The PDK used here is ASAP7 with modified .lib files: the timing, capacitance and power values were changed, while the .lef, .gds and wire RC files are unchanged. All results below are for the modified .lib, and differ from what the original PDK gives.

===== src/rtl/ram_datos_dump_ctrl.sv =====
// Shares the single ram_datos port between the MEM stage (always first) and a
// debug memory dump that reads every word in idle cycles and streams it out.
module ram_datos_dump_ctrl #(
    parameter int RAM_WIDTH = 16,
    parameter int RAM_DEPTH = 1024,
    parameter int RD_LAT    = 1,
    parameter int BUF_DEPTH = 4,
    localparam int AW       = (RAM_DEPTH > 1) ? $clog2(RAM_DEPTH) : 1
) (
    input  logic                 clka,
    input  logic                 rsta_n,
    input  logic                 cpu_en,
    input  logic                 cpu_we,
    input  logic [AW-1:0]        cpu_addr,
    input  logic [RAM_WIDTH-1:0] cpu_din,
    output logic [RAM_WIDTH-1:0] cpu_dout,
    output logic [AW-1:0]        ram_addra,
    output logic [RAM_WIDTH-1:0] ram_dina,
    output logic                 ram_wea,
    output logic                 ram_ena,
    input  logic [RAM_WIDTH-1:0] ram_douta,
    input  logic                 dump_start,
    output logic                 dump_busy,
    output logic                 dump_done,
    output logic                 dump_valid,
    input  logic                 dump_ready,
    output logic [RAM_WIDTH-1:0] dump_data,
    output logic [AW-1:0]        dump_addr
);

    localparam int PW = (BUF_DEPTH > 1) ? $clog2(BUF_DEPTH) : 1;
    localparam int CW = $clog2(BUF_DEPTH + RD_LAT) + 1;
    localparam logic [AW-1:0] LAST_ADDR = AW'(RAM_DEPTH - 1);

    typedef enum logic [1:0] {
        IDLE,
        SCAN,
        DRAIN
    } state_t;

    state_t               state_q;
    logic [AW-1:0]        issueAddr_q;
    logic                 dumpBusy_q;
    logic                 dumpDone_q;

    logic                 issue;
    logic                 exitValid;
    logic [AW-1:0]        exitAddr;
    logic [CW-1:0]        inflight;

    logic [RAM_WIDTH-1:0] fifoData_q [BUF_DEPTH];
    logic [AW-1:0]        fifoAddr_q [BUF_DEPTH];
    logic [PW-1:0]        wrPtr_q;
    logic [PW-1:0]        rdPtr_q;
    logic [CW-1:0]        fifoCount_q;
    logic [CW-1:0]        fifoCount_d;
    logic                 push;
    logic                 pop;

    // Credit check: every read already in flight owns a FIFO slot, so a push can never overflow.
    assign issue = (state_q == SCAN) && !cpu_en &&
                   ((fifoCount_q + inflight) < CW'(BUF_DEPTH));

    always_comb begin
        ram_addra = issueAddr_q;
        ram_dina  = cpu_din;
        ram_wea   = 1'b0;
        ram_ena   = issue;
        if (cpu_en) begin
            ram_addra = cpu_addr;
            ram_wea   = cpu_we;
            ram_ena   = 1'b1;
        end
    end

    assign cpu_dout = ram_douta;

    // The issue cycle is the first latency stage, so only RD_LAT-1 tag registers are needed.
    if (RD_LAT == 1) begin : gNoPipe
        assign exitValid = issue;
        assign exitAddr  = issueAddr_q;
        assign inflight  = '0;
    end else begin : gPipe
        logic [RD_LAT-2:0] tagValid_q;
        logic [AW-1:0]     tagAddr_q [RD_LAT-1];

        always_ff @(posedge clka or negedge rsta_n) begin
            if (!rsta_n) begin
                tagValid_q <= '0;
                for (int k = 0; k < RD_LAT - 1; k++) begin
                    tagAddr_q[k] <= '0;
                end
            end else begin
                tagValid_q[0] <= issue;
                tagAddr_q[0]  <= issueAddr_q;
                for (int k = 1; k < RD_LAT - 1; k++) begin
                    tagValid_q[k] <= tagValid_q[k-1];
                    tagAddr_q[k]  <= tagAddr_q[k-1];
                end
            end
        end

        always_comb begin
            inflight = '0;
            for (int k = 0; k < RD_LAT - 1; k++) begin
                inflight = inflight + CW'(tagValid_q[k]);
            end
        end

        assign exitValid = tagValid_q[RD_LAT-2];
        assign exitAddr  = tagAddr_q[RD_LAT-2];
    end

    assign push        = exitValid;
    assign pop         = dump_valid && dump_ready;
    assign fifoCount_d = fifoCount_q + CW'(push) - CW'(pop);

    always_ff @(posedge clka or negedge rsta_n) begin
        if (!rsta_n) begin
            wrPtr_q     <= '0;
            rdPtr_q     <= '0;
            fifoCount_q <= '0;
            for (int k = 0; k < BUF_DEPTH; k++) begin
                fifoData_q[k] <= '0;
                fifoAddr_q[k] <= '0;
            end
        end else begin
            if (push) begin
                fifoData_q[wrPtr_q] <= ram_douta;
                fifoAddr_q[wrPtr_q] <= exitAddr;
                wrPtr_q             <= wrPtr_q + PW'(1);
            end
            if (pop) begin
                rdPtr_q <= rdPtr_q + PW'(1);
            end
            fifoCount_q <= fifoCount_d;
        end
    end

    assign dump_valid = (fifoCount_q != '0);
    assign dump_data  = fifoData_q[rdPtr_q];
    assign dump_addr  = fifoAddr_q[rdPtr_q];

    // Leaving DRAIN uses the post-edge FIFO count so dump_done lands on the edge that accepts the last word.
    always_ff @(posedge clka or negedge rsta_n) begin
        if (!rsta_n) begin
            state_q     <= IDLE;
            issueAddr_q <= '0;
            dumpBusy_q  <= 1'b0;
            dumpDone_q  <= 1'b0;
        end else begin
            dumpDone_q <= 1'b0;
            unique case (state_q)
                IDLE: begin
                    if (dump_start) begin
                        state_q     <= SCAN;
                        issueAddr_q <= '0;
                        dumpBusy_q  <= 1'b1;
                    end
                end
                SCAN: begin
                    if (issue) begin
                        if (issueAddr_q == LAST_ADDR) begin
                            state_q <= DRAIN;
                        end else begin
                            issueAddr_q <= issueAddr_q + 1'b1;
                        end
                    end
                end
                DRAIN: begin
                    if ((inflight == '0) && (fifoCount_d == '0)) begin
                        state_q    <= IDLE;
                        dumpBusy_q <= 1'b0;
                        dumpDone_q <= 1'b1;
                    end
                end
                default: begin
                    state_q    <= IDLE;
                    dumpBusy_q <= 1'b0;
                end
            endcase
        end
    end

    assign dump_busy = dumpBusy_q;
    assign dump_done = dumpDone_q;

endmodule


===== config.mk =====
export PLATFORM = asap7
export DESIGN_NAME = ram_datos_dump_ctrl
export DESIGN_NICKNAME = d
export VERILOG_FILES = /design/src/rtl/ram_datos_dump_ctrl.sv
export SDC_FILE = /design/constraint.sdc
export NUM_CORES = 1
export LEC_CHECK = 0
export ABC_AREA = 0
export BC_NLDM_LIB_FILES = /design/modified/asap7sc7p5t_AO_RVT_FF_nldm_211120.lib /design/modified/asap7sc7p5t_INVBUF_RVT_FF_nldm_220122.lib /design/modified/asap7sc7p5t_OA_RVT_FF_nldm_211120.lib /design/modified/asap7sc7p5t_SIMPLE_RVT_FF_nldm_211120.lib /design/modified/asap7sc7p5t_SEQ_RVT_FF_nldm_220123.lib
export BUFFER_PORTS_ARGS = -buffer_cell BUFx4_ASAP7_75t_R
export CORE_ASPECT_RATIO = 0.9
export CORE_MARGIN = 0.5
export CORE_UTILIZATION = 50
export CORNER = BC
export DETAILED_ROUTE_END_ITERATION = 8
export PLACE_DENSITY_LB_ADDON = 0.25
export SLEW_MARGIN = 0
export SYNTH_ARGS = -nofsm -noshare
export SYNTH_HDL_FRONTEND = slang
export SYNTH_SLANG_ARGS = --single-unit

===== constraint.sdc =====
# times in ps, capacitances in fF
create_clock -name clka -period 820 [get_ports clka]
set_input_delay 41 -clock clka [delete_from_list [all_inputs] [get_ports clka]]
set_output_delay 41 -clock clka [all_outputs]
set_load 1 [all_outputs]

===== asap7_excerpts/config.mk =====
# From asap7/config.mk (excerpt)
# The design's config.mk overrides what is set with ?=.
export DONT_USE_CELLS          = *x1p*_ASAP7* *xp*_ASAP7*
export DONT_USE_CELLS          += SDF* ICG*
export PLACE_DENSITY ?= 0.60
export MIN_ROUTING_LAYER       ?= M2
export MIN_CLK_ROUTING_LAYER   ?= M4
export MAX_ROUTING_LAYER       ?= M7

===== asap7_excerpts/tech.lef =====
# From asap7/lef/asap7_tech_1x_201209.lef (excerpt)
LAYER M1
  TYPE ROUTING ;
  DIRECTION VERTICAL ;
  PITCH 0.036 ;
  WIDTH 0.018 ;
END M1
LAYER M2
  TYPE ROUTING ;
  DIRECTION HORIZONTAL ;
  WIDTH 0.018 ;
  PITCH 0.045 0.036 ;
END M2
LAYER M3
  TYPE ROUTING ;
  DIRECTION VERTICAL ;
  PITCH 0.036 ;
  WIDTH 0.018 ;
END M3
LAYER M4
  TYPE ROUTING ;
  DIRECTION HORIZONTAL ;
  PITCH 0.048 ;
  WIDTH 0.024 ;
END M4
LAYER M5
  TYPE ROUTING ;
  DIRECTION VERTICAL ;
  PITCH 0.048 ;
  WIDTH 0.024 ;
END M5
LAYER M6
  TYPE ROUTING ;
  DIRECTION HORIZONTAL ;
  PITCH 0.064 ;
  WIDTH 0.032 ;
END M6
LAYER M7
  TYPE ROUTING ;
  DIRECTION VERTICAL ;
  PITCH 0.064 ;
  WIDTH 0.032 ;
  TYPE ROUTING ;
  DIRECTION VERTICAL ;
END M7
# From asap7/lef/asap7sc7p5t_28_R_1x_220121a.lef (excerpt)
SITE asap7sc7p5t
  CLASS CORE ;
  SIZE 0.054 BY 0.270 ;
END asap7sc7p5t

===== asap7_excerpts/setRC.tcl =====
# From asap7/setRC.tcl (excerpt)
# kohm/um and fF/um, for estimates until the routed wires are extracted.
set_layer_rc -layer M2 -resistance 4.62311E-02 -capacitance 1.84542E-01
set_layer_rc -layer M3 -resistance 3.63251E-02 -capacitance 1.53955E-01
set_layer_rc -layer M4 -resistance 2.03083E-02 -capacitance 1.89434E-01
set_layer_rc -layer M5 -resistance 1.93005E-02 -capacitance 1.71593E-01
set_layer_rc -layer M6 -resistance 1.18619E-02 -capacitance 1.76146E-01
set_layer_rc -layer M7 -resistance 1.25311E-02 -capacitance 1.47030E-01
set_wire_rc -signal -resistance 3.23151E-02 -capacitance 1.73323E-01
set_wire_rc -clock -resistance 5.13971E-02 -capacitance 1.44549E-01

===== asap7_excerpts/modified/cells.lib =====
/* Modified .lib (not the original ASAP7 values) */
/* Excerpt of the modified library that the flow read. Cells: for some kinds of gate, the type with
   the most total area after synthesis (run 1). It also covers part of the worst setup path after
   layout (run 1). Some of that path's arcs have their delay table, with only the index points near
   the path's slews and loads. Of an arc's conditions, only those that set its delay on the path are
   kept. The other tables are samples, cut to their first index points. Units and nominal
   conditions, the same in each file, are given once. Other cells, attributes and tables are
   omitted. */
/* /design/modified/asap7sc7p5t_AO_RVT_FF_nldm_211120.lib (modified) */
library (asap7sc7p5t_AO_RVT_FF_nldm_211120) {
  delay_model : table_lookup;
  capacitive_load_unit (1,ff);
  leakage_power_unit : "1pW";
  time_unit : "1ps";
  voltage_unit : "1V";
  input_threshold_pct_fall : 50;
  input_threshold_pct_rise : 50;
  nom_voltage : 0.77;
  output_threshold_pct_fall : 50;
  output_threshold_pct_rise : 50;
  slew_lower_threshold_pct_fall : 10;
  slew_lower_threshold_pct_rise : 10;
  slew_upper_threshold_pct_fall : 90;
  slew_upper_threshold_pct_rise : 90;
  lu_table_template (delay_template_7x7_x1) {
    variable_1 : input_net_transition;
    variable_2 : total_output_net_capacitance;
  }
  power_lut_template (power_template_7x7_x1) {
    variable_1 : input_transition_time;
    variable_2 : total_output_net_capacitance;
  }
  cell (AO21x1_ASAP7_75t_R) {
    area : 0.08748;
    leakage_power () {
      value : 58.2307;
    }
    pin (Y) {
      direction : output;
      function : "(A1 * A2) + (B)";
      timing () {
        related_pin : "B";
        timing_sense : positive_unate;
        timing_type : combinational;
        when : "(!A1 * A2)";
        cell_fall (delay_template_7x7_x1) {
          index_1 ("5, 10, 20, 40");
          index_2 ("0.72, 1.44");
          values ( \
            "18.4327, 21.1177", \
            "19.8039, 22.491", \
            "22.3728, 25.0867", \
            "26.3398, 29.1574" \
          );
        }
      }
      internal_power () {
        related_pin : "B";
        when : "(!A1 * !A2)";
        rise_power (power_template_7x7_x1) {
          index_1 ("5, 10, 20");
          index_2 ("0.72, 1.44");
          values ( \
            "0.0984048, 0.103034", \
            "0.0936798, 0.0974892", \
            "0.0909132, 0.0943663" \
          );
        }
      }
    }
    pin (A1) {
      direction : input;
      capacitance : 0.434006;
    }
    pin (A2) {
      direction : input;
      capacitance : 0.443921;
    }
    pin (B) {
      direction : input;
      capacitance : 0.444124;
    }
  }
}
/* /design/modified/asap7sc7p5t_INVBUF_RVT_FF_nldm_220122.lib (modified) */
library (asap7sc7p5t_INVBUF_RVT_FF_nldm_211120) {
  lu_table_template (delay_template_7x7_x1) {
    variable_1 : input_net_transition;
    variable_2 : total_output_net_capacitance;
  }
  cell (BUFx2_ASAP7_75t_R) {
    area : 0.0729;
    leakage_power () {
      value : 67.8433;
    }
    pin (Y) {
      direction : output;
      function : "A";
    }
    pin (A) {
      direction : input;
      capacitance : 0.525108;
    }
  }
  cell (BUFx4_ASAP7_75t_R) {
    area : 0.10206;
    pin (Y) {
      direction : output;
      function : "A";
      timing () {
        related_pin : "A";
        timing_sense : positive_unate;
        timing_type : combinational;
        cell_fall (delay_template_7x7_x1) {
          index_1 ("5, 10, 20");
          index_2 ("2.88, 5.76");
          values ( \
            "19.7052, 22.3729", \
            "21.271, 23.9876", \
            "24.8786, 27.5792" \
          );
        }
      }
    }
    pin (A) {
      direction : input;
      capacitance : 0.529589;
    }
  }
  cell (INVx1_ASAP7_75t_R) {
    area : 0.04374;
    leakage_power () {
      value : 28.3761;
    }
    pin (Y) {
      direction : output;
      function : "!A";
      timing () {
        related_pin : "A";
        timing_sense : negative_unate;
        timing_type : combinational;
        cell_fall (delay_template_7x7_x1) {
          index_1 ("160, 320");
          index_2 ("11.52, 23.04");
          values ( \
            "86.798, 130.814", \
            "113.191, 171.4" \
          );
        }
      }
    }
    pin (A) {
      direction : input;
      capacitance : 0.663205;
    }
  }
}
/* /design/modified/asap7sc7p5t_OA_RVT_FF_nldm_211120.lib (modified) */
library (asap7sc7p5t_OA_RVT_FF_nldm_211120) {
  lu_table_template (delay_template_7x7_x1) {
    variable_1 : input_net_transition;
    variable_2 : total_output_net_capacitance;
  }
  cell (OA211x2_ASAP7_75t_R) {
    area : 0.11664;
    leakage_power () {
      value : 93.3895;
    }
    pin (Y) {
      direction : output;
      function : "(A1 * B * C) + (A2 * B * C)";
      timing () {
        related_pin : "C";
        timing_sense : positive_unate;
        timing_type : combinational;
        when : "(A1 * A2 * B)";
        cell_fall (delay_template_7x7_x1) {
          index_1 ("160, 320");
          index_2 ("1.44, 2.88");
          values ( \
            "96.7418, 101.569", \
            "133.604, 139.035" \
          );
        }
      }
    }
    pin (A1) {
      direction : input;
      capacitance : 0.454579;
    }
    pin (A2) {
      direction : input;
      capacitance : 0.479152;
    }
    pin (B) {
      direction : input;
      capacitance : 0.367094;
    }
    pin (C) {
      direction : input;
      capacitance : 0.375699;
    }
  }
}
/* /design/modified/asap7sc7p5t_SIMPLE_RVT_FF_nldm_211120.lib (modified) */
library (asap7sc7p5t_SIMPLE_RVT_FF_nldm_250407) {
  lu_table_template (delay_template_7x7) {
    variable_1 : input_net_transition;
    variable_2 : total_output_net_capacitance;
  }
  power_lut_template (power_template_7x7) {
    variable_1 : input_transition_time;
    variable_2 : total_output_net_capacitance;
  }
  cell (AND2x2_ASAP7_75t_R) {
    area : 0.08748;
    cell_leakage_power : 52.092;
    leakage_power () {
      value : 52.092;
    }
    pin (Y) {
      direction : output;
      function : "(A * B)";
      timing () {
        related_pin : "A";
        timing_sense : positive_unate;
        timing_type : combinational;
        cell_rise (delay_template_7x7) {
          index_1 ("5, 10, 20");
          index_2 ("1.44, 2.88");
          values ( \
            "19.7907, 23.1795", \
            "21.1117, 24.4972", \
            "23.4692, 26.8727" \
          );
        }
      }
    }
    pin (A) {
      direction : input;
      capacitance : 0.548561;
    }
    pin (B) {
      direction : input;
      capacitance : 0.559701;
    }
  }
  cell (FAx1_ASAP7_75t_R) {
    area : 0.20412;
    cell_leakage_power : 71.2607;
    leakage_power () {
      value : 71.2607;
    }
    pin (CON) {
      direction : output;
      function : "(!A * !B) + (!A * !CI) + (!B * !CI)";
      timing () {
        related_pin : "A";
        timing_sense : negative_unate;
        timing_type : combinational;
        cell_rise (delay_template_7x7) {
          index_1 ("5, 10, 20");
          index_2 ("0.72, 1.44, 2.88");
          values ( \
            "19.2432, 24.4216, 34.6647", \
            "21.0985, 26.2944, 36.5679", \
            "24.4926, 29.6882, 39.9876" \
          );
        }
      }
    }
    pin (SN) {
      direction : output;
      function : "(A * B * !CI) + (A * !B * CI) + (!A * B * CI) + (!A * !B * !CI)";
    }
    pin (A) {
      direction : input;
      capacitance : 1.4303;
    }
    pin (B) {
      direction : input;
      capacitance : 1.56939;
    }
    pin (CI) {
      direction : input;
      capacitance : 1.1559;
    }
  }
  cell (NAND2x1_ASAP7_75t_R) {
    area : 0.08748;
    cell_leakage_power : 48.9253;
    leakage_power () {
      value : 48.9253;
    }
    pin (Y) {
      direction : output;
      function : "(!A) + (!B)";
      timing () {
        related_pin : "A";
        timing_sense : negative_unate;
        timing_type : combinational;
        cell_rise (delay_template_7x7) {
          index_1 ("5, 10, 20");
          index_2 ("0.72, 1.44");
          values ( \
            "14.1915, 17.8557", \
            "17.191, 20.877", \
            "22.4986, 26.8843" \
          );
        }
      }
    }
    pin (A) {
      direction : input;
      capacitance : 0.733706;
    }
    pin (B) {
      direction : input;
      capacitance : 0.734774;
    }
  }
  cell (NOR2x1_ASAP7_75t_R) {
    area : 0.08748;
    cell_leakage_power : 33.0285;
    leakage_power () {
      value : 33.0285;
    }
    pin (Y) {
      direction : output;
      function : "(!A * !B)";
      timing () {
        related_pin : "A";
        timing_sense : negative_unate;
        timing_type : combinational;
        cell_rise (delay_template_7x7) {
          index_1 ("5, 10");
          index_2 ("0.72, 1.44, 2.88");
          values ( \
            "8.71783, 11.145, 15.8923", \
            "10.2837, 12.7884, 17.5594" \
          );
        }
      }
      internal_power () {
        related_pin : "B";
        rise_power (power_template_7x7) {
          index_1 ("5, 10");
          index_2 ("0.72, 1.44");
          values ( \
            "0.553638, 0.566433", \
            "0.539413, 0.550023" \
          );
        }
      }
    }
    pin (A) {
      direction : input;
      capacitance : 0.751714;
    }
    pin (B) {
      direction : input;
      capacitance : 0.761891;
    }
  }
  cell (OR3x1_ASAP7_75t_R) {
    area : 0.08748;
    cell_leakage_power : 65.526;
    leakage_power () {
      value : 65.526;
    }
    pin (Y) {
      direction : output;
      function : "(A) + (B) + (C)";
      timing () {
        related_pin : "A";
        timing_sense : positive_unate;
        timing_type : combinational;
        cell_rise (delay_template_7x7) {
          index_1 ("5, 10");
          index_2 ("0.72, 1.44");
          values ( \
            "16.3763, 19.7884", \
            "18.6832, 22.0997" \
          );
        }
      }
    }
    pin (A) {
      direction : input;
      capacitance : 0.444513;
    }
    pin (B) {
      direction : input;
      capacitance : 0.416967;
    }
    pin (C) {
      direction : input;
      capacitance : 0.439462;
    }
  }
  cell (TIEHIx1_ASAP7_75t_R) {
    area : 0.04374;
    cell_leakage_power : 0.458368;
    leakage_power () {
      value : 0.458368;
    }
    pin (H) {
      direction : output;
      function : "1";
    }
  }
  cell (XNOR2x2_ASAP7_75t_R) {
    area : 0.16038;
    cell_leakage_power : 138.929;
    leakage_power () {
      value : 138.929;
    }
    pin (Y) {
      direction : output;
      function : "(A * B) + (!A * !B)";
      timing () {
        related_pin : "A";
        timing_sense : non_unate;
        timing_type : combinational;
        cell_rise (delay_template_7x7) {
          index_1 ("5, 10, 20");
          index_2 ("1.44, 2.88, 5.76");
          values ( \
            "29.6515, 32.8939, 38.7151", \
            "31.3037, 34.5538, 40.3692", \
            "34.1954, 37.4414, 43.2718" \
          );
        }
      }
    }
    pin (A) {
      direction : input;
      capacitance : 0.714278;
    }
    pin (B) {
      direction : input;
      capacitance : 0.669464;
    }
  }
}
/* /design/modified/asap7sc7p5t_SEQ_RVT_FF_nldm_220123.lib (modified) */
library (asap7sc7p5t_SEQ_RVT_FF_nldm_220123) {
  lu_table_template (delay_template_7x7) {
    variable_1 : input_net_transition;
    variable_2 : total_output_net_capacitance;
  }
  power_lut_template (passive_power_template_7x1) {
    variable_1 : input_transition_time;
  }
  cell (DFFASRHQNx1_ASAP7_75t_R) {
    area : 0.37908;
    leakage_power () {
      value : 122.029;
    }
    pin (QN) {
      direction : output;
      function : "IQN";
      timing () {
        related_pin : "CLK";
        timing_sense : non_unate;
        timing_type : rising_edge;
        cell_rise (delay_template_7x7) {
          index_1 ("5, 10");
          index_2 ("5.76, 11.52, 23.04");
          values ( \
            "83.4153, 107.945, 153.813", \
            "85.689, 110.274, 156.043" \
          );
        }
      }
    }
    pin (CLK) {
      direction : input;
      capacitance : 0.357238;
      internal_power () {
        when : "(!D * !RESETN * !SETN * !QN)";
        rise_power (passive_power_template_7x1) {
          index_1 ("5, 10");
          values ( \
            "0.331155, 0.326363" \
          );
        }
      }
    }
    pin (D) {
      direction : input;
      capacitance : 0.442635;
    }
    pin (RESETN) {
      direction : input;
      capacitance : 0.570065;
    }
    pin (SETN) {
      direction : input;
      capacitance : 0.826767;
    }
    ff (IQN,IQNN) {
      clear : "!SETN";
      clocked_on : "CLK";
      next_state : "!D";
      preset : "!RESETN";
    }
  }
}

The following results are with the modified .lib, not the original.
Use of the excerpt's cells after synthesis (run 1)
{ "synth_cell_usage": {"columns": ["cell", "count", "area_um2"], "rows": [
  ["DFFASRHQNx1", 126, 47.764],
  ["AO21x1", 127, 11.110],
  ["NOR2x1", 68, 5.949],
  ["BUFx2", 76, 5.540],
  ["NAND2x1", 57, 4.986],
  ["AND2x2", 52, 4.549],
  ["OA211x2", 27, 3.149],
  ["INVx1", 64, 2.799],
  ["OR3x1", 13, 1.137],
  ["XNOR2x2", 6, 0.962],
  ["FAx1", 1, 0.204],
  ["TIEHIx1", 1, 0.044],
  ["other types (19)", 94, 10.366],
  ["all cells", 712, 98.561]
]} }

Worst setup path after layout (run 1), arc by arc
With extracted wires. A load is pins plus wire; the timer also models wire resistance, so a delay can differ from the table's value at that load.
{ "layout_launch": {"path_kind": "register -> output", "launch_clock_arrival_ps": 60.9} }
{ "layout_path_arcs": {"columns": ["cell", "arc", "edge_in_out", "wire_delay_in_ps", "input_slew_ps", "fanout", "load_fF", "arc_delay_ps", "t_out_ps"], "rows": [
  ["DFFASRHQNx1", "CLK->QN", "rise->rise", 0.0, 9.8, 28, 21.65, 148.9, 209.9],
  ["INVx1", "A->Y", "rise->fall", 1.3, 210.4, 26, 17.78, 118.8, 329.9],
  ["OA211x2", "C->Y", "fall->fall", 5.2, 175.1, 1, 0.49, 97.0, 432.2],
  ["AO21x1", "B->Y", "fall->fall", 0.0, 19.4, 1, 0.97, 23.1, 455.3],
  ["BUFx4", "A->Y", "fall->fall", 0.1, 14.4, 1, 1.24, 21.3, 476.7]
]} }
{ "layout_capture": {"arrival_time_ps": 476.8, "required_time_ps": 779.0, "slack_ps": 302.2} }

The following results are with the modified .lib, not the original.
==> results of run 1 <==
layout by cell type, fill, tap and decap left out, types with 3 or more instances in the layout:
cell and count:
INVx1 64, OAI21x1 7, NAND2x1 57, AND3x1 8, NOR2x1 68, AND2x2 52, AOI21x1 19, OA21x2 30
BUFx4 89, BUFx10 16, OR4x2 3, INVx2 5, TIEHIx1 126, AO21x1 127, DFFASRHQNx1 126, OR3x1 13
INVx3 4, OR2x2 7, BUFx2 16, XNOR2x2 6, OA211x2 27
state kept, by name, indices dropped and copies added (netlist names):
name,flops
rdPtr_q,2
state_q,2
dump_busy,1
exitAddr,10
fifoAddr_q,40
dump_done,1
fifoCount_q,4
wrPtr_q,2
fifoData_q,64
routing by layer:
layer,global-route usage,up-vias
M7,0,-
M6,0,0
M5,0.03181,0
M4,0.02928,102
M3,0.1980,479
M2,0.2570,3714
M1,-,2486
final cells by class:
class / count / area share
Tie cell: 126 / 0.04772
Clock buffer: 20 / 0.03396
Inverter: 64 / 0.02424
Tap cell: 98 / 0.02474
Multi-Input combinational cell: 437 / 0.3599
Timing Repair Buffer: 106 / 0.08937
Sequential cell: 126 / 0.4135
Clock inverter: 11 / 0.006564
synthesized netlist by cell type, drive strengths merged (2+ instances only):
| cell type | count |
|---|---|
| NAND2 | 57 |
| AND2 | 52 |
| NAND3 | 3 |
| OA211 | 27 |
| INV | 64 |
| BUF | 84 |
| AO21 | 127 |
| OR3 | 13 |
| OA21 | 30 |
| DFFASRHQN | 126 |
| OR4 | 4 |
| AND3 | 8 |
| OR2 | 7 |
| NOR2 | 68 |
| AOI21 | 19 |
| OAI21 | 7 |
| XNOR2 | 6 |
| AO32 | 2 |
through the flow:
step | setup slack (ps) | std cells
floorplan | 444.0 | 837
global placement | 372.4 | 941
detailed placement | 369.2 | 941
CTS | 303.3 | 988
global route | 282.2 | 988
finish | 302.2 | 988
where the power goes:
group | switching [uW] | internal (uW)
clock | 81.3 | 114
combinational | 218 | 317
sequential | 72.4 | 382
total | 372 | 813
worst paths after layout:
kind	from	end	cells past startpoint
worst min-delay path	rsta_n	dump_done	1
worst min register to register	fifoAddr_q[23]	fifoAddr_q[23]	1
worst max-delay path	rdPtr_q[1]	dump_addr[9]	4
worst max register to register	state_q[1]	fifoData_q[12]	4
max in group asynchronous	rsta_n	fifoData_q[58]	1
min in group clka	ram_douta[1]	fifoData_q[17]	3
cell families (layout without fill, tap and decap cells):
family | after synthesis | count (layout)
AOI/OAI and AO/OA | 214 | 214
xor gates and xnor gates | 7 | 7
adders and majority gates | 1 | 1
buffers and inverters | 148 | 201
DFF | 126 | 126
other | 1 | 126
and+or+nand+nor | 215 | 215
==> impl_metrics.toml, run 1 <==
[outcome]
status = "finished with violations"
violations = "hold timing"

[routing]
routed.top_layer = "M5"
drc_errors = 0
drt-total-wl_um = 1848
m2_length_um = 712
drtPass1Iterations = 4
drt-initial-drc-count = 186
wl_m4_um = 191
viasPerCell = 6.863
wl_per_cell_um = 1.870
wl_m3_um = 884
ant_nets = 0
vias = 6781

[placement]
dp_hpwl_um = 1188
port_buffers = 88
globalplace.congestion = 0.5575
placed_cell_area_um2 = 109.7

[synthesis]
syn_area_um2 = 98.56
synth_area_leaders = "DFFASRHQNx1 (48%), AO21x1 (11%), NOR2x1 (6.0%), BUFx2 (5.6%), NAND2x1 (5.1%)"
synthAdderAreaFrac = 0.002071
synth_xor_area_frac = 0.01139
synth_comb_area_leader = "compound AO/OA/AOI/OAI gates"
syn_avg_cell_area_um2 = 0.1384
synth_top_area_frac = 0.4846
yosys_warnings = 1
ys_seq_elements = 126
synthCells = 712
seq_area_frac_synth = 0.4846
async_flop_share = 1.000
synth_cell_types = 31
synth_flop_cell = "DFFASRHQNx1"
yosysTopAreaCell = "DFFASRHQNx1"
yosys.area_share.simple = 0.1966
synth_compound_area_frac = 0.2117

[sta]
relSlewSlack = 0.1737
worst_clock_skew_ps = 3.806
period_minus_slack_ps = 517.8
finalSetupTns_ps = 0
slew_viol_final = 0
holdWs_ps = -2.456
final-setup-viol-count = 0
rsz0062_at_grt = "no"
fin_crit_sh = 0.6315
hold_violations = 2
worst_pin_slew_ps = 264.4
max_freq_mhz = 1931

[setup_path]
cp_slowest_cell = "DFFASRHQNx1"
cp_cell_sequence = "INVx1, OA211x2, AO21x1, BUFx4"
worstSetupPathType = "reg -> out"
endpoint_kind = "output port"
cp_top_family = "flip-flops"
regToRegSetupSlack_ps = 423
slowest_delay_ps = 149
required_ps = 779
worst-path-max-fanout = 28
cp_data_arrival_time_ps = 477
worstSetupStartpointType = "flip-flop"
critPathBufInv = 2

[cells_and_area]
num-nets-final = 927
antenna_cells = 0
fin_area_um2 = 115.5
fill_cells = 996
fin_util = 0.5922
drive_gt1_frac = 0.2966
multiInputGateArea_um2 = 41.57
ff_latch_area_um2 = 47.76
syn_to_final_growth_pct = 17.19

[floorplan]
core_area_um2 = 195.0
ios = 121
std_cell_rows = 49
die_x_um = 15.80
die_area_um2 = 226.2
dieHeight_um = 14.32
initial_core_util = 0.5053

[clock_network]
hold_buffers = 16
path_clk_slew_ps = 10
cts_tree = "built"
cts_resized = 0
clock_sinks = 126
clock-root-buffer = "BUFx4"
clk_path_buf_depth = 2
ctsHtreeMaxLevel = 4
postCtsSetupBuffers = 0
clock_latency_ps = 62
cts-buffers-inserted = 17

[grt]
grt_pass1_wl_um = 3025
track_usage = 0.1043
grt_start_max_net_pins = 127
overflow = 0
grt_pass1_vias = 6387

[pwr]
p_leak_uw = 0.04039
peakVddDrop_mv = 2.481
pwr_density_cell_nw_per_um2 = 10260
power_uw = 1185

[run]
maxCapViolations = 0

[hold_path]
hold_path.class = "in -> async"
(Power assumes the default switching activity.)
==> run 2: changes to the inputs <==
- clock period: 820 -> 440 ps (I/O delays scaled with it)
The following results are with the modified .lib, not the original.
==> run 2 against run 1 <==
The flow still finishes with violations (hold timing). Flip-flop and latch count unchanged. Combinational power increased by 89%. Global-route usage increased by 0.31 points. Count of clock-buffer cells in the layout increased by 5. Worst setup slack got worse by 250 ps. Non-clock buffer count increased by 29. Core utilization increased by 1.3 points. Sequential share of layout area decreased by 0.89 points. Register-to-register slack got worse by 370 ps. Critical path depth increased by 5. Wire length increased by 3.7%. First-iteration DRC count decreased by 23%. Critical path type is now reg -> reg. Critical endpoint is now dump_busy.
==> impl_metrics.toml, run 2 (synthesis gave the netlist of run 1 again) <==
[sta]
period_minus_slack_ps = 383.2
fin_crit_sh = 0.8709
hold_violations = 4
max_freq_mhz = 2610
worst_clock_skew_ps = 3.118
relSlewSlack = 0.1730
worst_pin_slew_ps = 264.6
finalSetupTns_ps = 0
holdWs_ps = -15.01
final-setup-viol-count = 0
rsz0062_at_grt = "no"
slew_viol_final = 0

[placement]
globalplace.congestion = 0.5621
placed_cell_area_um2 = 110.4
dp_hpwl_um = 1224
port_buffers = 88

[outcome]
violations = "hold timing"
status = "finished with violations"

[setup_path]
worstSetupStartpointType = "flip-flop"
required_ps = 493
worst-path-max-fanout = 6
slowest_delay_ps = 67
endpoint_kind = "flip-flop"
reg2reg_depth = 9
crit_cells = 9
cp_cell_sequence = "AND2x2, NAND3x1, AND2x2, NAND2x1, FAx1, XNOR2x2, XNOR2x2, OR4x1, AO221x1"
worstSetupPathType = "reg -> reg"
cp_data_arrival_time_ps = 436
critPathBufInv = 0
cp_slowest_cell = "DFFASRHQNx1"
cp_top_family = "simple AND/OR/NAND/NOR gates"

[pwr]
intPower_uw = 1535
power.switching_uw = 691.4
pwr_density_cell_nw_per_um2 = 18860
p_leak_uw = 0.04196
power_frac_comb = 0.456
peakVddDrop_mv = 5.569
swShare = 0.3105
clkPwrFrac = 0.170
power_frac_seq = 0.375

[cells_and_area]
largest_reg_flops = 64
drive_gt1_frac = 0.3174
regMostFlops = "fifoData_q"
mostFrequentLayoutCell = "AO21x1"
fill_cells = 1011
antenna_cells = 0
fin_area_um2 = 118.1
num-nets-final = 956
syn_to_final_growth_pct = 19.78
final_cell_mix = "AO21x1 (127), DFFASRHQNx1 (126), TIEHIx1 (126), BUFx4 (89), NOR2x1 (68)"

[routing]
drtPass1Iterations = 4
ant_nets = 0
drc_errors = 0
drt-total-wl_um = 1916
wl_per_cell_um = 1.882
viasPerCell = 6.840
vias = 6963
drt-initial-drc-count = 144

[run]
maxCapViolations = 0

[grt]
track_usage = 0.1073
overflow = 0
grt_start_max_net_pins = 112
grt_pass1_vias = 6719
grt_pass1_wl_um = 3138

[clock_network]
postCtsSetupBuffers = 0
cts-buffers-inserted = 17
ctsHtreeMaxLevel = 4
cts_tree = "built"
clock-root-buffer = "BUFx4"
clk_path_buf_depth = 2
path_clk_slew_ps = 10
clock_sinks = 126
clock_latency_ps = 61

[floorplan]
die_area_um2 = 226.2
die_x_um = 15.80
std_cell_rows = 49
initial_core_util = 0.5053
dieHeight_um = 14.32
core_area_um2 = 195.0
ios = 121

[hold_path]
hold_path.class = "in -> async"
run 2: cell count changes in the layout (fill, tap and decap cells not counted):
cell | previous run | this run
INVx1 | 64 | 66
INVx3 | 4 | 0
BUFx4f | 2 | 4
BUFx16f | 1 | 2
INVx4 | 2 | 0
BUFx3 | 2 | 10
BUFx2 | 16 | 39
run 2: power groups by stage:
stage	logic (uW)	clock network [uW]	registers, uW
after detailed placement	1000	0	841
after global placement	987	0	837
final	1010	378	834
after CTS	1010	382	833
after floorplan	782	0	816
after global routing	1070	396	845
run 2: metrics by stage:
stage | worst slack (ps) | utilization | power (uW) | cells
2_1_floorplan | 64.02 | - | 1599 | 837
3_3_place_gp | 69.19 | 0.5658 | 1823 | 949
3_5_place_dp | 60.30 | 0.5658 | 1843 | 949
4_1_cts | 56.06 | 0.6053 | 2228 | 1018
5_1_grt | 44.18 | 0.6053 | 2309 | 1018
6_report | 56.81 | 0.6053 | 2227 | 1018
run 2: worst register-to-register path: cells and delay by family (launching register included):
family	cells	stage delay, ps
adder cells (fa/ha/maj)	1	31
AND/OR/NAND/NOR	5	171
AO/OA/AOI/OAI	1	29
XOR/XNOR	2	77
flip-flops	1	67
run 2: cell type report:
cell class | count | area [um2] | area share
Tap cell | 98 | 2.858 | 0.02421
Clock inverter | 7 | 0.3791 | 0.003211
Timing Repair Buffer | 135 | 12.55 | 0.1063
Clock buffer | 25 | 4.622 | 0.03915
Sequential cell | 126 | 47.76 | 0.4046
Tie cell | 126 | 5.511 | 0.04668
Inverter | 64 | 2.799 | 0.02371
Multi-Input combinational cell | 437 | 41.57 | 0.3521
run 2: worst paths after layout:
check	end	startpoint	slack, ps
min in group clka	state_q[0]	dump_start	4
max in group asynchronous	exitAddr[3]	rsta_n	373
min	dump_busy	rsta_n	-15
max reg2reg	dump_busy	fifoCount_q[2]	57
min reg2reg	fifoAddr_q[25]	fifoAddr_q[25]	53
max	dump_busy	fifoCount_q[2]	57
run 2: what timing repair did:
action | CTS | global route
endpoints found under the hold margin | 193 | 0
resized for setup | 0 | 0
hold buffers | 37 | 0
endpoints found under the setup margin | 0 | 0
run 2: per-layer routing:
| layer | wire length [um] | global-route usage |
|---|---|---|
| M3 | 961 | 0.2130 |
| M5 | 60 | 0.03234 |
| M6 | 0 | 0 |
| M2 | 688 | 0.2547 |
| M4 | 204 | 0.02858 |
| M7 | 0 | 0 |
==> run 3: changes to the inputs <==
- BUFFER_PORTS_ARGS: -buffer_cell BUFx4_ASAP7_75t_R -> unset
- CAP_MARGIN: unset -> 20
- DONT_BUFFER_PORTS: unset -> 1
The following results are with the modified .lib, not the original.
==> run 3 against run 2 <==
The run now ends clean. Critical path depth unchanged. Flip-flop and latch count unchanged. Cell count down 3.5%. Non-clock buffer count down 36. Combinational power down 8%. Global-route usage down 0.23 points. Worst setup slack worse by 13 ps. Clock power down 5%. Die area unchanged. Critical path type unchanged. Largest cell class unchanged.
==> impl_metrics.toml, run 3 (synthesis gave the netlist of run 1 again) <==
[outcome]
status = "completed"

[grt]
grt_start_max_net_pins = 127
track_usage = 0.1050
grt_pass1_vias = 6321
grt_pass1_wl_um = 3080
overflow = 0

[routing]
drt-initial-drc-count = 157
wl_m4_um = 197
drtPass1Iterations = 4
drc_errors = 0
viasPerCell = 6.922
drt-total-wl_um = 1905
ant_nets = 0
vias = 6797
wl_per_cell_um = 1.940
m2_length_um = 706
wl_m3_um = 951

[cells_and_area]
largest_reg_flops = 64
final_cell_mix = "AO21x1 (127), DFFASRHQNx1 (126), TIEHIx1 (126), BUFx2 (88)"
fill_cells = 1025
fin_util = 0.5783
ff_latch_area_um2 = 47.76
drive_gt1_frac = 0.2873
mostFrequentLayoutCell = "AO21x1"
syn_to_final_growth_pct = 14.44
instances_no_fill = 982
multiInputGateArea_um2 = 41.57
antenna_cells = 0
regMostFlops = "fifoData_q"
num-nets-final = 920

[setup_path]
worstSetupPathType = "reg -> reg"
required_ps = 493
cp_data_arrival_time_ps = 449
worst-path-max-fanout = 6
worstSetupStartpointType = "flip-flop"
endpoint_kind = "flip-flop"

[sta]
max_freq_mhz = 2525
relSlewSlack = 0.3930
hold_violations = 0
fin_crit_sh = 0.9001
rsz0062_at_grt = "no"
worst_pin_slew_ps = 194.3
finalWorstSetupSlack_ps = 43.98
finalSetupTns_ps = 0
slew_viol_final = 0
period_minus_slack_ps = 396.0
worst_clock_skew_ps = 3.676
final-setup-viol-count = 0

[clock_network]
clock_sinks = 126
path_clk_slew_ps = 11
cts_tree = "built"
clock_latency_ps = 62
clk_path_buf_depth = 2
clock-root-buffer = "BUFx4"
hold_buffers = 86
cts-buffers-inserted = 17
postCtsSetupBuffers = 0
ctsHtreeMaxLevel = 4

[placement]
port_buffers = 0
dp_hpwl_um = 1150
placedCellCount = 861
globalplace.congestion = 0.5457
pre_cts_ws_ps = 49.48

[floorplan]
die_x_um = 15.80
std_cell_rows = 49
core_area_um2 = 195.0
dieHeight_um = 14.32
ios = 121
initial_core_util = 0.5053
die_area_um2 = 226.2

[run]
maxCapViolations = 0

[pwr]
pwr_density_cell_nw_per_um2 = 18780
peakVddDrop_mv = 4.177
p_leak_uw = 0.03847
power_uw = 2118

[hold_path]
hold_path.class = "in -> reg"
## run 3: changes by cell type in the layout (fill, tap and decap cells not counted), sizes merged
cell / delta
BUF: -39
INV: +3
## run 3: area by class of cell
type                    instances  area share
clock inverters                10    0.004912
well taps                      98     0.02534
multi-input cells             437      0.3685
repair buffers                 99     0.06761
clock buffers                  22     0.03645
tie cells                     126     0.04886
inverters                      64     0.02482
flip-flops and latches        126      0.4235
## run 3: layer usage
metal	track usage	part of all wire	vias to the layer above
M1	-	-	2473
M2	0.2534	0.37	3761
M3	0.2078	0.50	455
M4	0.02946	0.10	108
M5	0.02645	0.026	0
M6	0	0	0
M7	0	0	-
## run 3: report_power, final
group | leakage (uW) | internal, uW | switching [uW]
clock network | 0.00325 | 215 | 144
registers | 0.00946 | 711 | 121
logic | 0.0258 | 510 | 416
total | 0.0385 | 1440 | 682
## run 3: worst paths after layout
| path | startpoint | slack, ps | depth (start not counted) | endpoint |
|---|---|---|---|---|
| hold / removal | dump_start | 2 | 4 | exitAddr[9] |
| min in group asynchronous | rsta_n | 9 | 5 | dump_done |
| setup / recovery | fifoCount_q[2] | 44 | 9 | state_q[1] |
| hold reg to reg | fifoAddr_q[29] | 54 | 1 | fifoAddr_q[29] |
| setup reg to reg | fifoCount_q[2] | 44 | 9 | state_q[1] |
| max in group asynchronous | rsta_n | 380 | 5 | fifoAddr_q[15] |
## run 3: per-stage QoR
| stage | hold slack (ps) | cell area (um2) |
|---|---|---|
| 2_1_floorplan | -3.186 | 104.0 |
| 3_3_place_gp | 2.409 | 101.4 |
| 3_5_place_dp | 2.526 | 101.4 |
| 4_1_cts | 0.1488 | 112.6 |
| 5_1_grt | 0.05215 | 112.8 |
| 6_report | 1.941 | 112.8 |
## run 3: worst max-delay path, cell delays in order (launching register included)
cell and delay, ps:
DFFASRHQNx1 68, AND2x2 36, NAND3x1 41, AND2x2 33, NAND2x1 19, FAx1 33
XNOR2x2 40, XNOR2x2 37, OR4x1 50, AO22x1 28
